`src/rtl/memory_pkg.sv`:
```
// Shared instruction-memory geometry.
package memory_pkg;

  localparam logic [31:0] INSTR_MEM_SIZE_BYTES = 32'h0000_0400;

endpackage : memory_pkg

```
`src/rtl/fetch_pkg.sv`:
```
// Types and helpers shared by the fetch sequencer and its prefetch FIFO.
package fetch_pkg;

  import memory_pkg::*;

  typedef enum logic [1:0] {
    IDLE  = 2'd0,
    RUN   = 2'd1,
    FAULT = 2'd2
  } fetch_state_t;

  typedef struct packed {
    logic [31:0] pc;
    logic [31:0] instr;
  } fetch_entry_t;

  // Misaligned or beyond the end of instruction memory; keeps the memory's
  // address aliasing from ever reaching decode.
  function automatic logic addr_bad(input logic [31:0] addr);
    return (addr[1:0] != 2'b00) || (addr >= INSTR_MEM_SIZE_BYTES);
  endfunction

endpackage : fetch_pkg

```
`src/rtl/instr_fetch_ctrl_if.sv`:
```
// Instruction-memory read port plus decode valid/ready handshake.
interface instr_fetch_ctrl_if;

  logic [31:0] mem_addr_o;
  logic [31:0] mem_data_i;
  logic        instr_valid_o;
  logic        instr_ready_i;
  logic [31:0] instr_o;
  logic [31:0] instr_pc_o;

  modport master (
    output mem_addr_o,
    input  mem_data_i,
    output instr_valid_o,
    input  instr_ready_i,
    output instr_o,
    output instr_pc_o
  );

  modport slave (
    input  mem_addr_o,
    output mem_data_i,
    input  instr_valid_o,
    output instr_ready_i,
    input  instr_o,
    input  instr_pc_o
  );

endinterface : instr_fetch_ctrl_if

```
`src/rtl/instr_fetch_ctrl_fifo.sv`:
```
// Prefetch FIFO holding {pc, instr} entries; flush wins over push.
module fetch_fifo
  import fetch_pkg::*;
#(
  parameter int  FIFO_DEPTH = 2,
  parameter type entry_t    = fetch_entry_t
) (
  input  logic   clk_i,
  input  logic   rst_ni,
  input  logic   push,
  input  logic   pop,
  input  logic   flush,
  output logic   full,
  output logic   empty,
  input  entry_t din,
  output entry_t dout
);

  localparam int PtrW = $clog2(FIFO_DEPTH);
  localparam int CntW = PtrW + 1;

  entry_t            mem_q [FIFO_DEPTH];
  logic [PtrW-1:0]   wr_ptr_q;
  logic [PtrW-1:0]   rd_ptr_q;
  logic [CntW-1:0]   cnt_q;
  logic              do_push;
  logic              do_pop;

  assign full    = (cnt_q == CntW'(FIFO_DEPTH));
  assign empty   = (cnt_q == '0);
  assign do_push = push && (!full || pop);
  assign do_pop  = pop && !empty;
  assign dout    = mem_q[rd_ptr_q];

  // Storage is cleared on reset so the head reads as zero until first push.
  always_ff @(posedge clk_i or negedge rst_ni) begin
    if (!rst_ni) begin
      for (int i = 0; i < FIFO_DEPTH; i++) begin
        mem_q[i] <= '0;
      end
    end else if (do_push && !flush) begin
      mem_q[wr_ptr_q] <= din;
    end
  end

  always_ff @(posedge clk_i or negedge rst_ni) begin
    if (!rst_ni) begin
      wr_ptr_q <= '0;
      rd_ptr_q <= '0;
      cnt_q    <= '0;
    end else if (flush) begin
      wr_ptr_q <= '0;
      rd_ptr_q <= '0;
      cnt_q    <= '0;
    end else begin
      if (do_push) begin
        wr_ptr_q <= wr_ptr_q + PtrW'(1);
      end
      if (do_pop) begin
        rd_ptr_q <= rd_ptr_q + PtrW'(1);
      end
      cnt_q <= cnt_q + CntW'(do_push) - CntW'(do_pop);
    end
  end

endmodule : fetch_fifo

```
`src/rtl/instr_fetch_ctrl.sv`:
```
// Fetch sequencer: owns the PC, drives the instruction-memory read port,
// prefetches into a small FIFO and traps bad fetch addresses.
module instr_fetch_ctrl
  import fetch_pkg::*;
#(
  parameter logic [31:0] RESET_ADDR = 32'h0000_0000,
  parameter int          FIFO_DEPTH = 2
) (
  input  logic                       clk_i,
  input  logic                       rst_ni,
  input  logic                       fetch_en_i,
  input  logic                       redirect_i,
  input  logic [31:0]                redirect_addr_i,
  output logic                       fault_o,
  output logic [31:0]                fault_addr_o,
  instr_fetch_ctrl_if.master         bus
);

  fetch_state_t state_q;
  logic [31:0]  pc_q;
  logic [31:0]  pc_d;
  logic         fault_q;
  logic [31:0]  fault_addr_q;

  fetch_entry_t fifo_din;
  fetch_entry_t fifo_dout;
  logic         fifo_full;
  logic         fifo_empty;
  logic         pop;
  logic         push;
  logic         push_req;
  logic         flush;
  logic         redirect_take;
  logic         redirect_bad;
  logic         pc_bad;
  logic         fault_event;

  assign pc_d = pc_q + 32'd4;

  // The FIFO stays empty in FAULT, so pop needs no state qualifier.
  assign pop           = !fifo_empty && bus.instr_ready_i;
  assign redirect_take = redirect_i && (state_q != FAULT);
  assign redirect_bad  = redirect_take && addr_bad(redirect_addr_i);
  assign push_req      = (state_q == RUN) && fetch_en_i && !redirect_i
                         && (!fifo_full || pop);
  assign pc_bad        = push_req && addr_bad(pc_q);
  assign fault_event   = redirect_bad || pc_bad;
  assign push          = push_req && !pc_bad;
  assign flush         = redirect_take || pc_bad;

  assign fifo_din.pc    = pc_q;
  assign fifo_din.instr = bus.mem_data_i;

  fetch_fifo #(
    .FIFO_DEPTH (FIFO_DEPTH),
    .entry_t    (fetch_entry_t)
  ) u_fifo (
    .clk_i  (clk_i),
    .rst_ni (rst_ni),
    .push   (push),
    .pop    (pop),
    .flush  (flush),
    .full   (fifo_full),
    .empty  (fifo_empty),
    .din    (fifo_din),
    .dout   (fifo_dout)
  );

  always_ff @(posedge clk_i or negedge rst_ni) begin
    if (!rst_ni) begin
      state_q      <= IDLE;
      pc_q         <= RESET_ADDR;
      fault_q      <= 1'b0;
      fault_addr_q <= '0;
    end else if (fault_event) begin
      state_q      <= FAULT;
      fault_q      <= 1'b1;
      fault_addr_q <= redirect_bad ? redirect_addr_i : pc_q;
    end else begin
      if (redirect_take) begin
        pc_q <= redirect_addr_i;
      end else if (push) begin
        pc_q <= pc_d;
      end
      case (state_q)
        IDLE:    if (fetch_en_i)  state_q <= RUN;
        RUN:     if (!fetch_en_i) state_q <= IDLE;
        FAULT:   state_q <= FAULT;
        default: state_q <= IDLE;
      endcase
    end
  end

  assign bus.mem_addr_o    = pc_q;
  assign bus.instr_valid_o = !fifo_empty;
  assign bus.instr_o       = fifo_dout.instr;
  assign bus.instr_pc_o    = fifo_dout.pc;
  assign fault_o           = fault_q;
  assign fault_addr_o      = fault_addr_q;

endmodule : instr_fetch_ctrl

```
`src/flat_wrapper.sv`:
```
// flat-port wrapper written by rule: the top's interface ports become plain ports
module instr_fetch_ctrl_flat import fetch_pkg::*;
#(
  parameter logic [31:0] RESET_ADDR = 32'h0000_0000,
  parameter int          FIFO_DEPTH = 2
)
  (clk_i, rst_ni, fetch_en_i, redirect_i, redirect_addr_i, fault_o, fault_addr_o, bus_mem_addr_o, bus_mem_data_i, bus_instr_valid_o, bus_instr_ready_i, bus_instr_o, bus_instr_pc_o);
  instr_fetch_ctrl_if bus_i ();
  input  logic clk_i;
  input  logic rst_ni;
  input  logic fetch_en_i;
  input  logic redirect_i;
  input  logic [31:0] redirect_addr_i;
  output logic fault_o;
  output logic [31:0] fault_addr_o;
  output wire logic [$bits(bus_i.mem_addr_o)-1:0] bus_mem_addr_o;
  input wire logic [$bits(bus_i.mem_data_i)-1:0] bus_mem_data_i;
  output wire logic [$bits(bus_i.instr_valid_o)-1:0] bus_instr_valid_o;
  input wire logic [$bits(bus_i.instr_ready_i)-1:0] bus_instr_ready_i;
  output wire logic [$bits(bus_i.instr_o)-1:0] bus_instr_o;
  output wire logic [$bits(bus_i.instr_pc_o)-1:0] bus_instr_pc_o;
  assign bus_mem_addr_o = bus_i.mem_addr_o;
  assign bus_i.mem_data_i = bus_mem_data_i;
  assign bus_instr_valid_o = bus_i.instr_valid_o;
  assign bus_i.instr_ready_i = bus_instr_ready_i;
  assign bus_instr_o = bus_i.instr_o;
  assign bus_instr_pc_o = bus_i.instr_pc_o;
  instr_fetch_ctrl #(.RESET_ADDR(RESET_ADDR), .FIFO_DEPTH(FIFO_DEPTH)) u_core (.clk_i(clk_i), .rst_ni(rst_ni), .fetch_en_i(fetch_en_i), .redirect_i(redirect_i), .redirect_addr_i(redirect_addr_i), .fault_o(fault_o), .fault_addr_o(fault_addr_o), .bus(bus_i));
endmodule
```
`config.mk`:
```
export PLATFORM = ihp-sg13g2
export DESIGN_NAME = instr_fetch_ctrl_flat
export DESIGN_NICKNAME = d
export VERILOG_FILES = /design/src/rtl/memory_pkg.sv /design/src/rtl/fetch_pkg.sv /design/src/rtl/instr_fetch_ctrl_if.sv /design/src/rtl/instr_fetch_ctrl_fifo.sv /design/src/rtl/instr_fetch_ctrl.sv /design/src/flat_wrapper.sv
export SDC_FILE = /design/constraint.sdc
export NUM_CORES = 1
export LEC_CHECK = 0
export ABC_AREA = 1
export BUFFER_PORTS_ARGS = -buffer_cell sg13g2_buf_2
export CAP_MARGIN = 20
export CORE_ASPECT_RATIO = 0.9
export CORE_MARGIN = 22
export CORE_UTILIZATION = 50
export CTS_CLUSTER_SIZE = 6
export DETAILED_ROUTE_END_ITERATION = 10
export PLACE_DENSITY = 0.72
export RECOVER_POWER = 50
export SETUP_SLACK_MARGIN = 0.5
export SLEW_MARGIN = 30
export SYNTH_ARGS = -nofsm -noshare
export SYNTH_HDL_FRONTEND = slang
export SYNTH_SLANG_ARGS = --single-unit
```
`constraint.sdc`:
```
create_clock -name clk_i -period 2.3 [get_ports clk_i]
set_input_delay 0.345 -clock clk_i [delete_from_list [all_inputs] [get_ports clk_i]]
set_output_delay 0.345 -clock clk_i [all_outputs]
set_load 0.1 [all_outputs]
```
Word level (Yosys, flattened, before mapping)
Cells that the tools add are included.

word-level totals
  register bits = 199
  input port bits = 69
  logic and storage cells = 79
  output and inout port bits = 130

operators by class
  bitwise gates (word level) = 3
  reduce and logical (&&, ||, !) cells = 31
  $lt $le $gt $ge = 5
  add/subtract/negate cells = 5
  multiplexer cells = 18
  equality and inequality tests = 6

operators by type and width
  operator               number
  $mux 64                4
  $bwmux 128             1
  $mux 32                3
  $demux 64 s1           1
  $ge 32x11->1 const B   2
  $add 32x3->32 const B  1
  $logic_and 1x1->1      12
  $reduce_bool 2->1      5
  $mux 2                 4
  $ne 3x2->1 const B     2
  $pmux 2 s3             1
  $logic_not 1->1        5
  $logic_or 1x1->1       5
  $eq 2x2->1 const B     2
  $ge 2x2->1 const B     2
  $logic_not 2->1        2
  $mux 1                 4
  $not 1->2              2
  $reduce_and 2->1       2
  $add 1x1->1 const B    2
  $add 2x1->2            1
  $eq 2x1->1 const B     1
  $lt 2x1->1 const B     1
  $ne 2x2->1 const B     1
  other kinds (2)        2

Depth between registers and ports, before layout
Gate-level depths: netlist of the first run.

  depth after elaboration = 12
  gate-level depth with buffers = 10
  mapped depth without buffers = 10

Cells and area by module
A second synthesis of the first run with hierarchy kept.

second synthesis, totals
  cells, all modules = 941
  area total of the unflattened synthesis = 16693.4 um^2

modules (own cells, without submodules)
  module            cells each  area an instance (um^2)  instances  seq. area each (um^2)
  fetch_fifo        589         10926.3                  1          6466.5
  instr_fetch_ctrl  352         5767.1                   1          3282.2

Least setup slack after synthesis of the first run
Ideal clock, no wire load.

  kind = register -> output
  from = register u_core.u_fifo.rd_ptr_q
  to = output port bus_instr_pc_o[11]
  cell stages (with the launch flop) = 5
  slack = 562 ps
  required time = 1955 ps
  arrival time = 1393 ps
  buffers on the path = 3
  cells stage by stage = dfrbpq_1 -> buf_1 -> buf_1 -> buf_1 -> o21ai_1

on the way
  longest elaborated chain between the ends = 4

ends and longest elaborated chain
  item                                        line                         source
  from (decl)                                 instr_fetch_ctrl_fifo.sv:24  logic [PtrW-1:0] rd_ptr_q;
  from (signal assigned)                      instr_fetch_ctrl_fifo.sv:60  rd_ptr_q <= rd_ptr_q + PtrW'(1);
  $not 1->2 (not written as such)             instr_fetch_ctrl_fifo.sv:33  assign dout = mem_q[rd_ptr_q];
  $mux 64 (not written as such) (3 in a row)  instr_fetch_ctrl_fifo.sv:33
  to (decl)                                   flat_wrapper.sv:21           output wire logic [$bits(bus_i.instr_pc_o)-1:0] bus_instr_pc_o;

No other way between the ends. The select of a mux whose other input is x is not followed.

Final worst setup path of the first run
  from = register u_core.u_fifo.rd_ptr_q
  to = output port bus_instr_o[4]

on the way
  longest elaborated chain between the ends = 4

ends and longest elaborated chain
  item                                        line                         source
  $not 1->2 (not written as such)             instr_fetch_ctrl_fifo.sv:33
  $mux 64 (not written as such) (3 in a row)  instr_fetch_ctrl_fifo.sv:33
  to (decl)                                   flat_wrapper.sv:20           output wire logic [$bits(bus_i.instr_o)-1:0] bus_instr_o;

No other way between the ends. The select of a mux whose other input is x is not followed.

==> results.yml, run 1 <==
die:
  die_w_um: 234.4
  die_area_um2: 50490
  num_rows: 45
  initial_core_util: 0.5047
  tapCellCount: 0
  core-area_um2: 32330
  pin_count: 199
  die_y_um: 215.4
routing:
  route.detailed.drc: 0
  metal4_length_um: 196
  num_vias: 6726
  drt-vias-per-instance: 5.504
  drt-metal2-wl_um: 16980
  drt_iter0_drc: 245
  drt_wl_total_um: 32550
  firstDrtPassIters: 4
  drtAntennaViolNets: 0
  routedWlPerCell_um: 26.64
  top_layer: "Metal4"
  routed-wl-metal3_um: 15380
layout:
  multi_input_area_um2: 5235
  instances_no_fill: 1222
  final_common_cell: "dfrbpq_1"
  n_antenna_cell: 0
  fillCellCount: 1675
  register_area_um2: 9751
  area_delta_synth_final_pct: 20.32
  fin_nets: 1286
  drive_gt1_frac: 0.1948
  final_cell_mix: "dfrbpq_1, nand2_1, buf_1"
logic_synthesis:
  synth-seq-cells: 199
  synth_top_flop_cell: "dfrbpq_1"
  synth_top_cell_by_area: "dfrbpq_1"
  synth.distinct_cells: 29
  syn_inst: 901
  yosys_warnings: 1
  yosysSeqAreaShare: 0.5974
  avgSynthCellArea_um2: 18.11
  synth_top_area_frac: 0.5974
  synth_area_leaders: "dfrbpq_1, nand2_1, o21ai_1, mux2_1, nor2_1"
  synth_nets: 970
  syn_area_um2: 16320
clocking:
  tritoncts: "done"
  cts_sinks: 199
  cts_hold_repair.buffers: 0
  numCtsBuffers: 49
  insertion_delay_ns: 0.37
  htreeDepth: 5
  clk_root_buffer_cell: "buf_8"
  clk_transition_reported_paths_ns: 0.03
  clk_path_buf_depth: 3
critical_path:
  critPathKind: "reg2out"
  cp.arrival_ns: 1.34
  regToRegStartpoint: "u_core.bus.mem_addr_o[10]$_DFFE_PN0P_"
  critPathLaunchType: "flip-flop"
  setup.worst_path.end_class: "output port"
  cp.required_ns: 1.96
  cp-startpoint: "u_core.u_fifo.rd_ptr_q$_DFFE_PN0P_"
  worstPathMaxFanout: 8
timing:
  hold_viol_final: 0
  whs_ns: 0.1467
  rsz0062_at_grt: "no"
  fin_tns_setup_ns: 0
  tightest_slew_ns: 0.4679
  relSlewSlack: 0.8134
  maxSlewViolCount: 0
  drv_fanout: 1
  fmax_mhz: 592.8
  fin_skew_ns: 0.005923
  setup-violations-final: 0
  post-route-period-util: 0.7334
  min_period_ns: 1.687
grt:
  grt_remaining_overflow: 0
  grt_pass1_wl_um: 50210
  grt_max_degree: 17
  antenna_found_initial: 0
  grt_pass1_vias: 7481
  grt.total_usage: 0.08591
place:
  port_buffers: 198
  dp.cells: 1162
  dpl.hpwl_um: 25430
  place_congestion: 0.5801
power_and_ir_drop:
  p_per_area_nw_per_um2: 480.2
  total_leakage_power_nw: 921.6
  max-vdd-ir-drop_uv: 5912
run_status:
  status: "finished with violations"
  violations: "max-fanout violations"
min_path:
  worstHoldPathType: "in2reg"
  hp-start: "fetch_en_i"
job:
  drv_cap: 0
==> cells by family (layout without fill, tap and decap cells) <==
family	count (synthesis)	count (layout)	share of synthesized area
multiplexers	40	40	0.04447
flip-flops	199	199	0.5974
AND/OR/NAND/NOR	397	397	0.1908
AO/OA/AOI/OAI	130	130	0.08127
buffers and inverters	130	451	0.08161
XOR/XNOR	5	5	0.004447
==> flip-flops by register name, summed over array words and instances, names as in the netlist <==
signal and flops:
u_core.bus.mem_addr_o 32, u_core.fault_addr_o 32, u_core.fault_o 1, u_core.state_q 2, u_core.u_fifo.cnt_q 2, u_core.u_fifo.mem_q 128
u_core.u_fifo.rd_ptr_q 1, u_core.u_fifo.wr_ptr_q 1
==> power by group <==
part / switching [mW] / internal, mW / total (mW)
registers: 0.0213 / 4.64 / 4.66
logic: 1.15 / 0.501 / 1.65
clock network: 1.05 / 2.07 / 3.12
total: 2.22 / 7.21 / 9.43
==> worst max-delay path, cell delays in order, from the launching register on <==
cell	delay (ns)
dfrbpq_2	0.23
buf_4	0.14
buf_2	0.14
buf_4	0.14
mux2_1	0.17
buf_4	0.14
==> final timing paths <==
check / end / slack [ns] / cells after the start
min in group asynchronous: u_core.u_fifo.mem_q[48]$_DFFE_PN0P_ / 0.29 / 1
worst max-delay path: bus_instr_o[4] / 0.61 / 5
max in group asynchronous: u_core.u_fifo.mem_q[117]$_DFFE_PN0P_ / 1.15 / 5
worst min register to register: u_core.u_fifo.mem_q[58]$_DFFE_PN0P_ / 0.27 / 1
worst max register to register: u_core.fault_addr_o[30]$_DFFE_PN0P_ / 0.62 / 11
worst min-delay path: u_core.state_q[0]$_DFFE_PN0P_ / 0.15 / 2
==> stage by stage <==
step                      power, mW    util  area (um^2)  worst slack, ns
after floorplan               5.862       -        16320           0.5618
after global placement        6.263  0.5595        18090           0.4965
after detailed placement      6.267  0.5595        18090           0.4134
after CTS                     9.406  0.6087        19680           0.5011
after global routing          9.677  0.6073        19640           0.4962
final                         9.428  0.6073        19640           0.6132
==> final cells by class <==
cell class | instances | area share
repair buffers | 314 | 0.1354
multi-input cells | 572 | 0.2666
flip-flops and latches | 199 | 0.4966
inverters | 81 | 0.02292
clock inverters | 7 | 0.001940
clock buffers | 49 | 0.07660
==> cell usage after synthesis (2+ instances only) <==
cell	count
inv_1	78
inv_2	2
buf_2	4
mux2_1	40
a21oi_1	20
buf_16	4
a22oi_1	3
a21oi_2	26
nand4_1	2
xnor2_1	4
buf_8	22
dfrbpq_1	199
nand3_1	42
buf_1	18
nor2_1	98
o21ai_1	81
nor2b_1	49
nand2b_1	4
nor2_2	4
nor3_1	2
nand2_1	188
nand2_2	4
==> metal layers <==
metal   global-route usage  up-vias
Metal2              0.2057     3019
Metal4                   0        0
Metal3              0.1448       38
Metal5                   0        -
Metal1                   -     3669
==> repair_timing <==
action,in CTS,in global routing
endpoints found under the hold margin,0,0
setup buffers,0,4
setup endpoints to repair,26,75
resized for setup,11,11
pin swaps,1,2
(Power assumes the default switching activity.)
==> inputs of run 2 (changes only) <==
Clock period 2.3 ns to 1.7 ns, I/O delays scaled along.
==> run 2 against run 1 <==
The run still ends with max-fanout violations unresolved. Critical endpoint is now u_core.u_fifo.mem_q[14]$_DFFE_PN0P_. Register-to-register slack worse by 0.45 ns. Global-route usage up 1.4 points. Worst setup slack worse by 0.45 ns. Clock skew up 0.0013 ns.
==> results.yml, run 2 (synthesis gave the netlist of run 1 again) <==
timing:
  drv_fanout: 1
  fin_tns_setup_ns: 0
  tightest_slew_ns: 0.4676
  maxSlewViolCount: 0
  min_period_ns: 1.532
  rsz0062_at_grt: "yes"
  fmax_mhz: 652.7
  hold_viol_final: 0
  setup-violations-final: 0
  relSlewSlack: 0.8135
  post-route-period-util: 0.9012
  fin_skew_ns: 0.007257
die:
  die_area_um2: 50490
  num_rows: 45
  tapCellCount: 0
  initial_core_util: 0.5047
  core-area_um2: 32330
  die_y_um: 215.4
  die_w_um: 234.4
  pin_count: 199
clocking:
  numCtsBuffers: 49
  insertion_delay_ns: 0.37
  clk_path_buf_depth: 3
  clk_transition_reported_paths_ns: 0.03
  clk_root_buffer_cell: "buf_8"
  cts_sinks: 199
  htreeDepth: 5
  tritoncts: "done"
  cts_hold_repair.buffers: 0
layout:
  final_util: 0.7817
  largest_reg_flops: 128
  fin_nets: 1396
  final_common_cell: "dfrbpq_1"
  area_delta_synth_final_pct: 54.87
  drive_gt1_frac: 0.4029
  largest-register: "u_core.u_fifo.mem_q"
  final_cell_mix: "dfrbpq_1, buf_1, buf_8"
  n_antenna_cell: 0
routing:
  num_vias: 7710
  drt_wl_total_um: 41140
  drtAntennaViolNets: 0
  firstDrtPassIters: 4
  routedWlPerCell_um: 30.86
  drt-vias-per-instance: 5.784
  route.detailed.drc: 0
  drt_iter0_drc: 425
critical_path:
  cp.arrival_ns: 1.76
  worstPathMaxFanout: 5
  cp_slowest_stage_delay_ns: 0.19
  critPathKind: "reg2reg"
  cp_slowest_cell: "dfrbpq_2"
  regToRegStartpoint: "u_core.bus.mem_addr_o[29]$_DFFE_PN0P_"
  path_cells: "nor2_1 -> nand3_1 -> nor2_2 -> nand3_1 -> buf_1 -> buf_1 -> inv_2 -> nand2_2 -> buf_8 -> buf_16 -> buf_16 -> buf_8 -> o21ai_1"
  cp-startpoint: "u_core.bus.mem_addr_o[29]$_DFFE_PN0P_"
  critPathLaunchType: "flip-flop"
  setup.worst_path.end_class: "flip-flop"
  cp.required_ns: 1.92
power_and_ir_drop:
  swShare: 0.2323
  p_switching_mw: 3.302
  p_per_area_nw_per_um2: 562.4
  cellInternalPower_mw: 10.91
  total_leakage_power_nw: 767.2
  max-vdd-ir-drop_uv: 6518
  seqPwrFrac: 0.444
  p_clk_frac: 0.300
  comb_power_share: 0.256
min_path:
  hp-start: "fetch_en_i"
  worstHoldPathType: "in2reg"
grt:
  antenna_found_initial: 0
  grt_pass1_wl_um: 57820
  grt_pass1_vias: 7937
  grt_remaining_overflow: 0
  grt_max_degree: 17
  grt.total_usage: 0.1000
place:
  dpl.hpwl_um: 25940
  place_congestion: 0.5327
  port_buffers: 198
run_status:
  status: "finished with violations"
  violations: "max-fanout violations"
job:
  drv_cap: 0
==> run 2: repair_timing <==
action	CTS	global route
hold endpoints to repair	0	0
setup buffers	71	31
pin swaps	21	22
resized for setup	390	152
setup endpoints to repair	261	272
==> run 2: final cells by class <==
type                            count  area (um^2)
Timing Repair Buffer              424         7615
Sequential cell                   199         9801
Clock buffer                       50         1511
Fill cell                        1146         7060
Clock inverter                      7        38.10
Inverter                           81        517.1
Multi-Input combinational cell    572         5790
==> run 2: per-stage QoR <==
stage / total power [mW] / setup slack, ns / hold WS (ns) / instances / instance area [um^2]
final: 14.21 / 0.1679 / 0.05336 / 1333 / 25270
after global routing: 14.57 / 0.08738 / 0.02890 / 1333 / 25270
after CTS: 13.79 / 0.1960 / 0.03862 / 1302 / 23980
after detailed placement: 8.567 / 0.04947 / 0.2665 / 1174 / 18560
after global placement: 8.553 / 0.1791 / 0.2646 / 1171 / 18540
after floorplan: 8.087 / 0.2985 / 0.2550 / 901 / 16810
==> run 2: worst max-delay path, delay by kind of cell (launching register included) <==
family / cells / cell delay (ns)
AND/OR/NAND/NOR: 5 / 0.55
buffers and inverters: 7 / 0.51
flip-flops: 1 / 0.19
AO/OA/AOI/OAI: 1 / 0.13
==> run 2: final timing paths <==
check	slack, ns	depth (start not counted)	to
max in group asynchronous	0.64	4	u_core.u_fifo.mem_q[16]$_DFFE_PN0P_
hold reg to reg	0.27	1	u_core.u_fifo.mem_q[42]$_DFFE_PN0P_
min in group asynchronous	0.26	1	u_core.bus.mem_addr_o[10]$_DFFE_PN0P_
hold / removal	0.05	2	u_core.state_q[0]$_DFFE_PN0P_
setup / recovery	0.17	13	u_core.u_fifo.mem_q[14]$_DFFE_PN0P_
setup reg to reg	0.17	13	u_core.u_fifo.mem_q[14]$_DFFE_PN0P_
==> run 2: routing by layer <==
metal	global-route usage	routed length, um	vias up
Metal1	-	-	3911
Metal2	0.2593	22960	3605
Metal3	0.1518	16660	194
Metal4	0.002214	1523	0
Metal5	0	0	-
==> run 2: power groups by stage <==
| stage | clock (mW) | sequential (mW) | combinational [mW] |
|---|---|---|---|
| floorplan | 0 | 6.34 | 1.74 |
| global placement | 0 | 6.36 | 2.19 |
| detailed placement | 0 | 6.37 | 2.20 |
| CTS | 4.27 | 6.30 | 3.21 |
| global route | 4.50 | 6.30 | 3.77 |
| finish | 4.27 | 6.31 | 3.64 |
==> inputs of run 3 (changes only) <==
Settings changed: MAX_ROUTING_LAYER from default to Metal4.
==> run 3 against run 2 <==
The flow still finishes with violations (max-fanout violations). Final area is 0.42% higher. Register-to-register slack is essentially flat. Fmax fell by 0.12%. Count of clock-buffer cells in the layout stayed put. Worst hold slack got worse by 0.0012 ns. Total power is 0.18% higher. Routed wire length grew 1.0%. Cell count up 0.45%. Via count rose by 0.95%. Critical path type unchanged.
==> results.yml, run 3 (synthesis gave the netlist of run 1 again) <==
clocking:
  clk_root_buffer_cell: "buf_8"
  clk_path_buf_depth: 3
  cts_sinks: 199
  cts_hold_repair.buffers: 0
  tritoncts: "done"
  insertion_delay_ns: 0.38
  numCtsBuffers: 49
  clk_transition_reported_paths_ns: 0.03
  htreeDepth: 5
routing:
  drtAntennaViolNets: 0
  firstDrtPassIters: 5
  num_vias: 7783
  routed-wl-metal3_um: 16750
  route.detailed.drc: 0
  drt_iter0_drc: 442
  routedWlPerCell_um: 31.03
  drt-metal2-wl_um: 23530
  drt-vias-per-instance: 5.813
  drt_wl_total_um: 41550
  metal4_length_um: 1273
timing:
  tightest_slew_ns: 0.4671
  post-route-period-util: 0.9023
  setup-violations-final: 0
  hold_viol_final: 0
  drv_fanout: 1
  maxSlewViolCount: 0
  rsz0062_at_grt: "yes"
  min_period_ns: 1.534
  relSlewSlack: 0.8137
  fin_skew_ns: 0.01185
  fin_tns_setup_ns: 0
  setup_ws_ns: 0.1661
  fmax_mhz: 651.9
place:
  port_buffers: 198
  dpl_cell_area_um2: 18560
  place_congestion: 0.6621
  dpl.hpwl_um: 25940
  pre_cts_ws_ns: 0.04947
layout:
  largest_reg_flops: 128
  final_cell_mix: "dfrbpq_1, buf_1, buf_8"
  fin_nets: 1402
  largest-register: "u_core.u_fifo.mem_q"
  final_common_cell: "dfrbpq_1"
  fin_area_um2: 25380
  fillCellCount: 1143
  n_antenna_cell: 0
  area_delta_synth_final_pct: 55.51
  drive_gt1_frac: 0.4055
critical_path:
  cp_slowest_cell: "dfrbpq_2"
  regToRegStartpoint: "u_core.bus.mem_addr_o[29]$_DFFE_PN0P_"
  cp.required_ns: 1.93
  cp.arrival_ns: 1.76
  critical_path_buf_inv_count: 7
  critPathLaunchType: "flip-flop"
  cp_slowest_stage_delay_ns: 0.19
  worstPathMaxFanout: 5
  path_delay_family: "buffers and inverters"
  cp-startpoint: "u_core.bus.mem_addr_o[29]$_DFFE_PN0P_"
  setup.worst_path.end_class: "flip-flop"
  critPathKind: "reg2reg"
  path_cells: "nor2_1 -> nand3_1 -> nor2_2 -> nand3_1 -> buf_1 -> buf_1 -> inv_2 -> nand2_2 -> buf_8 -> buf_16 -> buf_16 -> buf_8 -> o21ai_1"
power_and_ir_drop:
  max-vdd-ir-drop_uv: 8358
  total_power_mw: 14.24
  p_per_area_nw_per_um2: 561.1
  total_leakage_power_nw: 760.6
die:
  initial_core_util: 0.5047
  tapCellCount: 0
  die_area_um2: 50490
  pin_count: 199
  die_y_um: 215.4
  core-area_um2: 32330
  die_w_um: 234.4
  num_rows: 45
job:
  drv_cap: 0
grt:
  grt_pass1_wl_um: 58070
  antenna_found_initial: 0
  grt.total_usage: 0.1390
  grt_pass1_vias: 7975
  grt_remaining_overflow: 0
  grt_max_degree: 17
min_path:
  worstHoldPathType: "in2reg"
  hp-start: "fetch_en_i"
run_status:
  status: "finished with violations"
  violations: "max-fanout violations"
## run 3: changes by cell type in the layout (fill, tap and decap cells not counted), sizes merged
cell,change
buf,+6
## run 3: area by class of cell
| type | count | area [um^2] | area share |
|---|---|---|---|
| Clock buffer | 50 | 1511 | 0.05956 |
| Clock inverter | 7 | 38.10 | 0.001501 |
| Inverter | 81 | 524.4 | 0.02066 |
| Multi-Input combinational cell | 572 | 5801 | 0.2286 |
| Sequential cell | 199 | 9801 | 0.3862 |
| Timing Repair Buffer | 430 | 7702 | 0.3035 |
## run 3: repair_timing
action | CTS | global route
endpoints found under the hold margin | 0 | 0
setup buffers | 71 | 37
pin swaps | 21 | 24
setup endpoints to repair | 261 | 272
resized for setup | 390 | 160
## run 3: path summary, 6_finish.rpt
kind / to / slack [ns] / cells past startpoint
min: u_core.state_q[0]$_DFFE_PN0P_ / 0.05 / 2
max reg2reg: u_core.u_fifo.mem_q[14]$_DFFE_PN0P_ / 0.17 / 13
min reg2reg: u_core.u_fifo.mem_q[55]$_DFFE_PN0P_ / 0.27 / 1
max in group asynchronous: u_core.u_fifo.mem_q[26]$_DFFE_PN0P_ / 0.65 / 4
max: u_core.u_fifo.mem_q[14]$_DFFE_PN0P_ / 0.17 / 13
min in group asynchronous: u_core.bus.mem_addr_o[10]$_DFFE_PN0P_ / 0.23 / 1
## run 3: power by group
| part | switching (mW) | internal [mW] |
|---|---|---|
| registers | 0.0319 | 6.27 |
| logic | 1.83 | 1.82 |
| clock network | 1.47 | 2.81 |
## run 3: routing by layer
layer / part of all wire / track usage / vias to the layer above
Metal5: 0 / - / -
Metal1: - / - / 3912
Metal3: 0.40 / 0.1521 / 202
Metal4: 0.031 / 0.001683 / 0
Metal2: 0.57 / 0.2593 / 3669
## run 3: through the flow
stage / hold slack, ns / instances / util
4_1_cts: 0.03862 / 1302 / 0.7417
2_1_floorplan: 0.2550 / 901 / -
5_1_grt: 0.02532 / 1339 / 0.7849
6_report: 0.05214 / 1339 / 0.7849
3_5_place_dp: 0.2665 / 1174 / 0.5741
3_3_place_gp: 0.2646 / 1171 / 0.5735
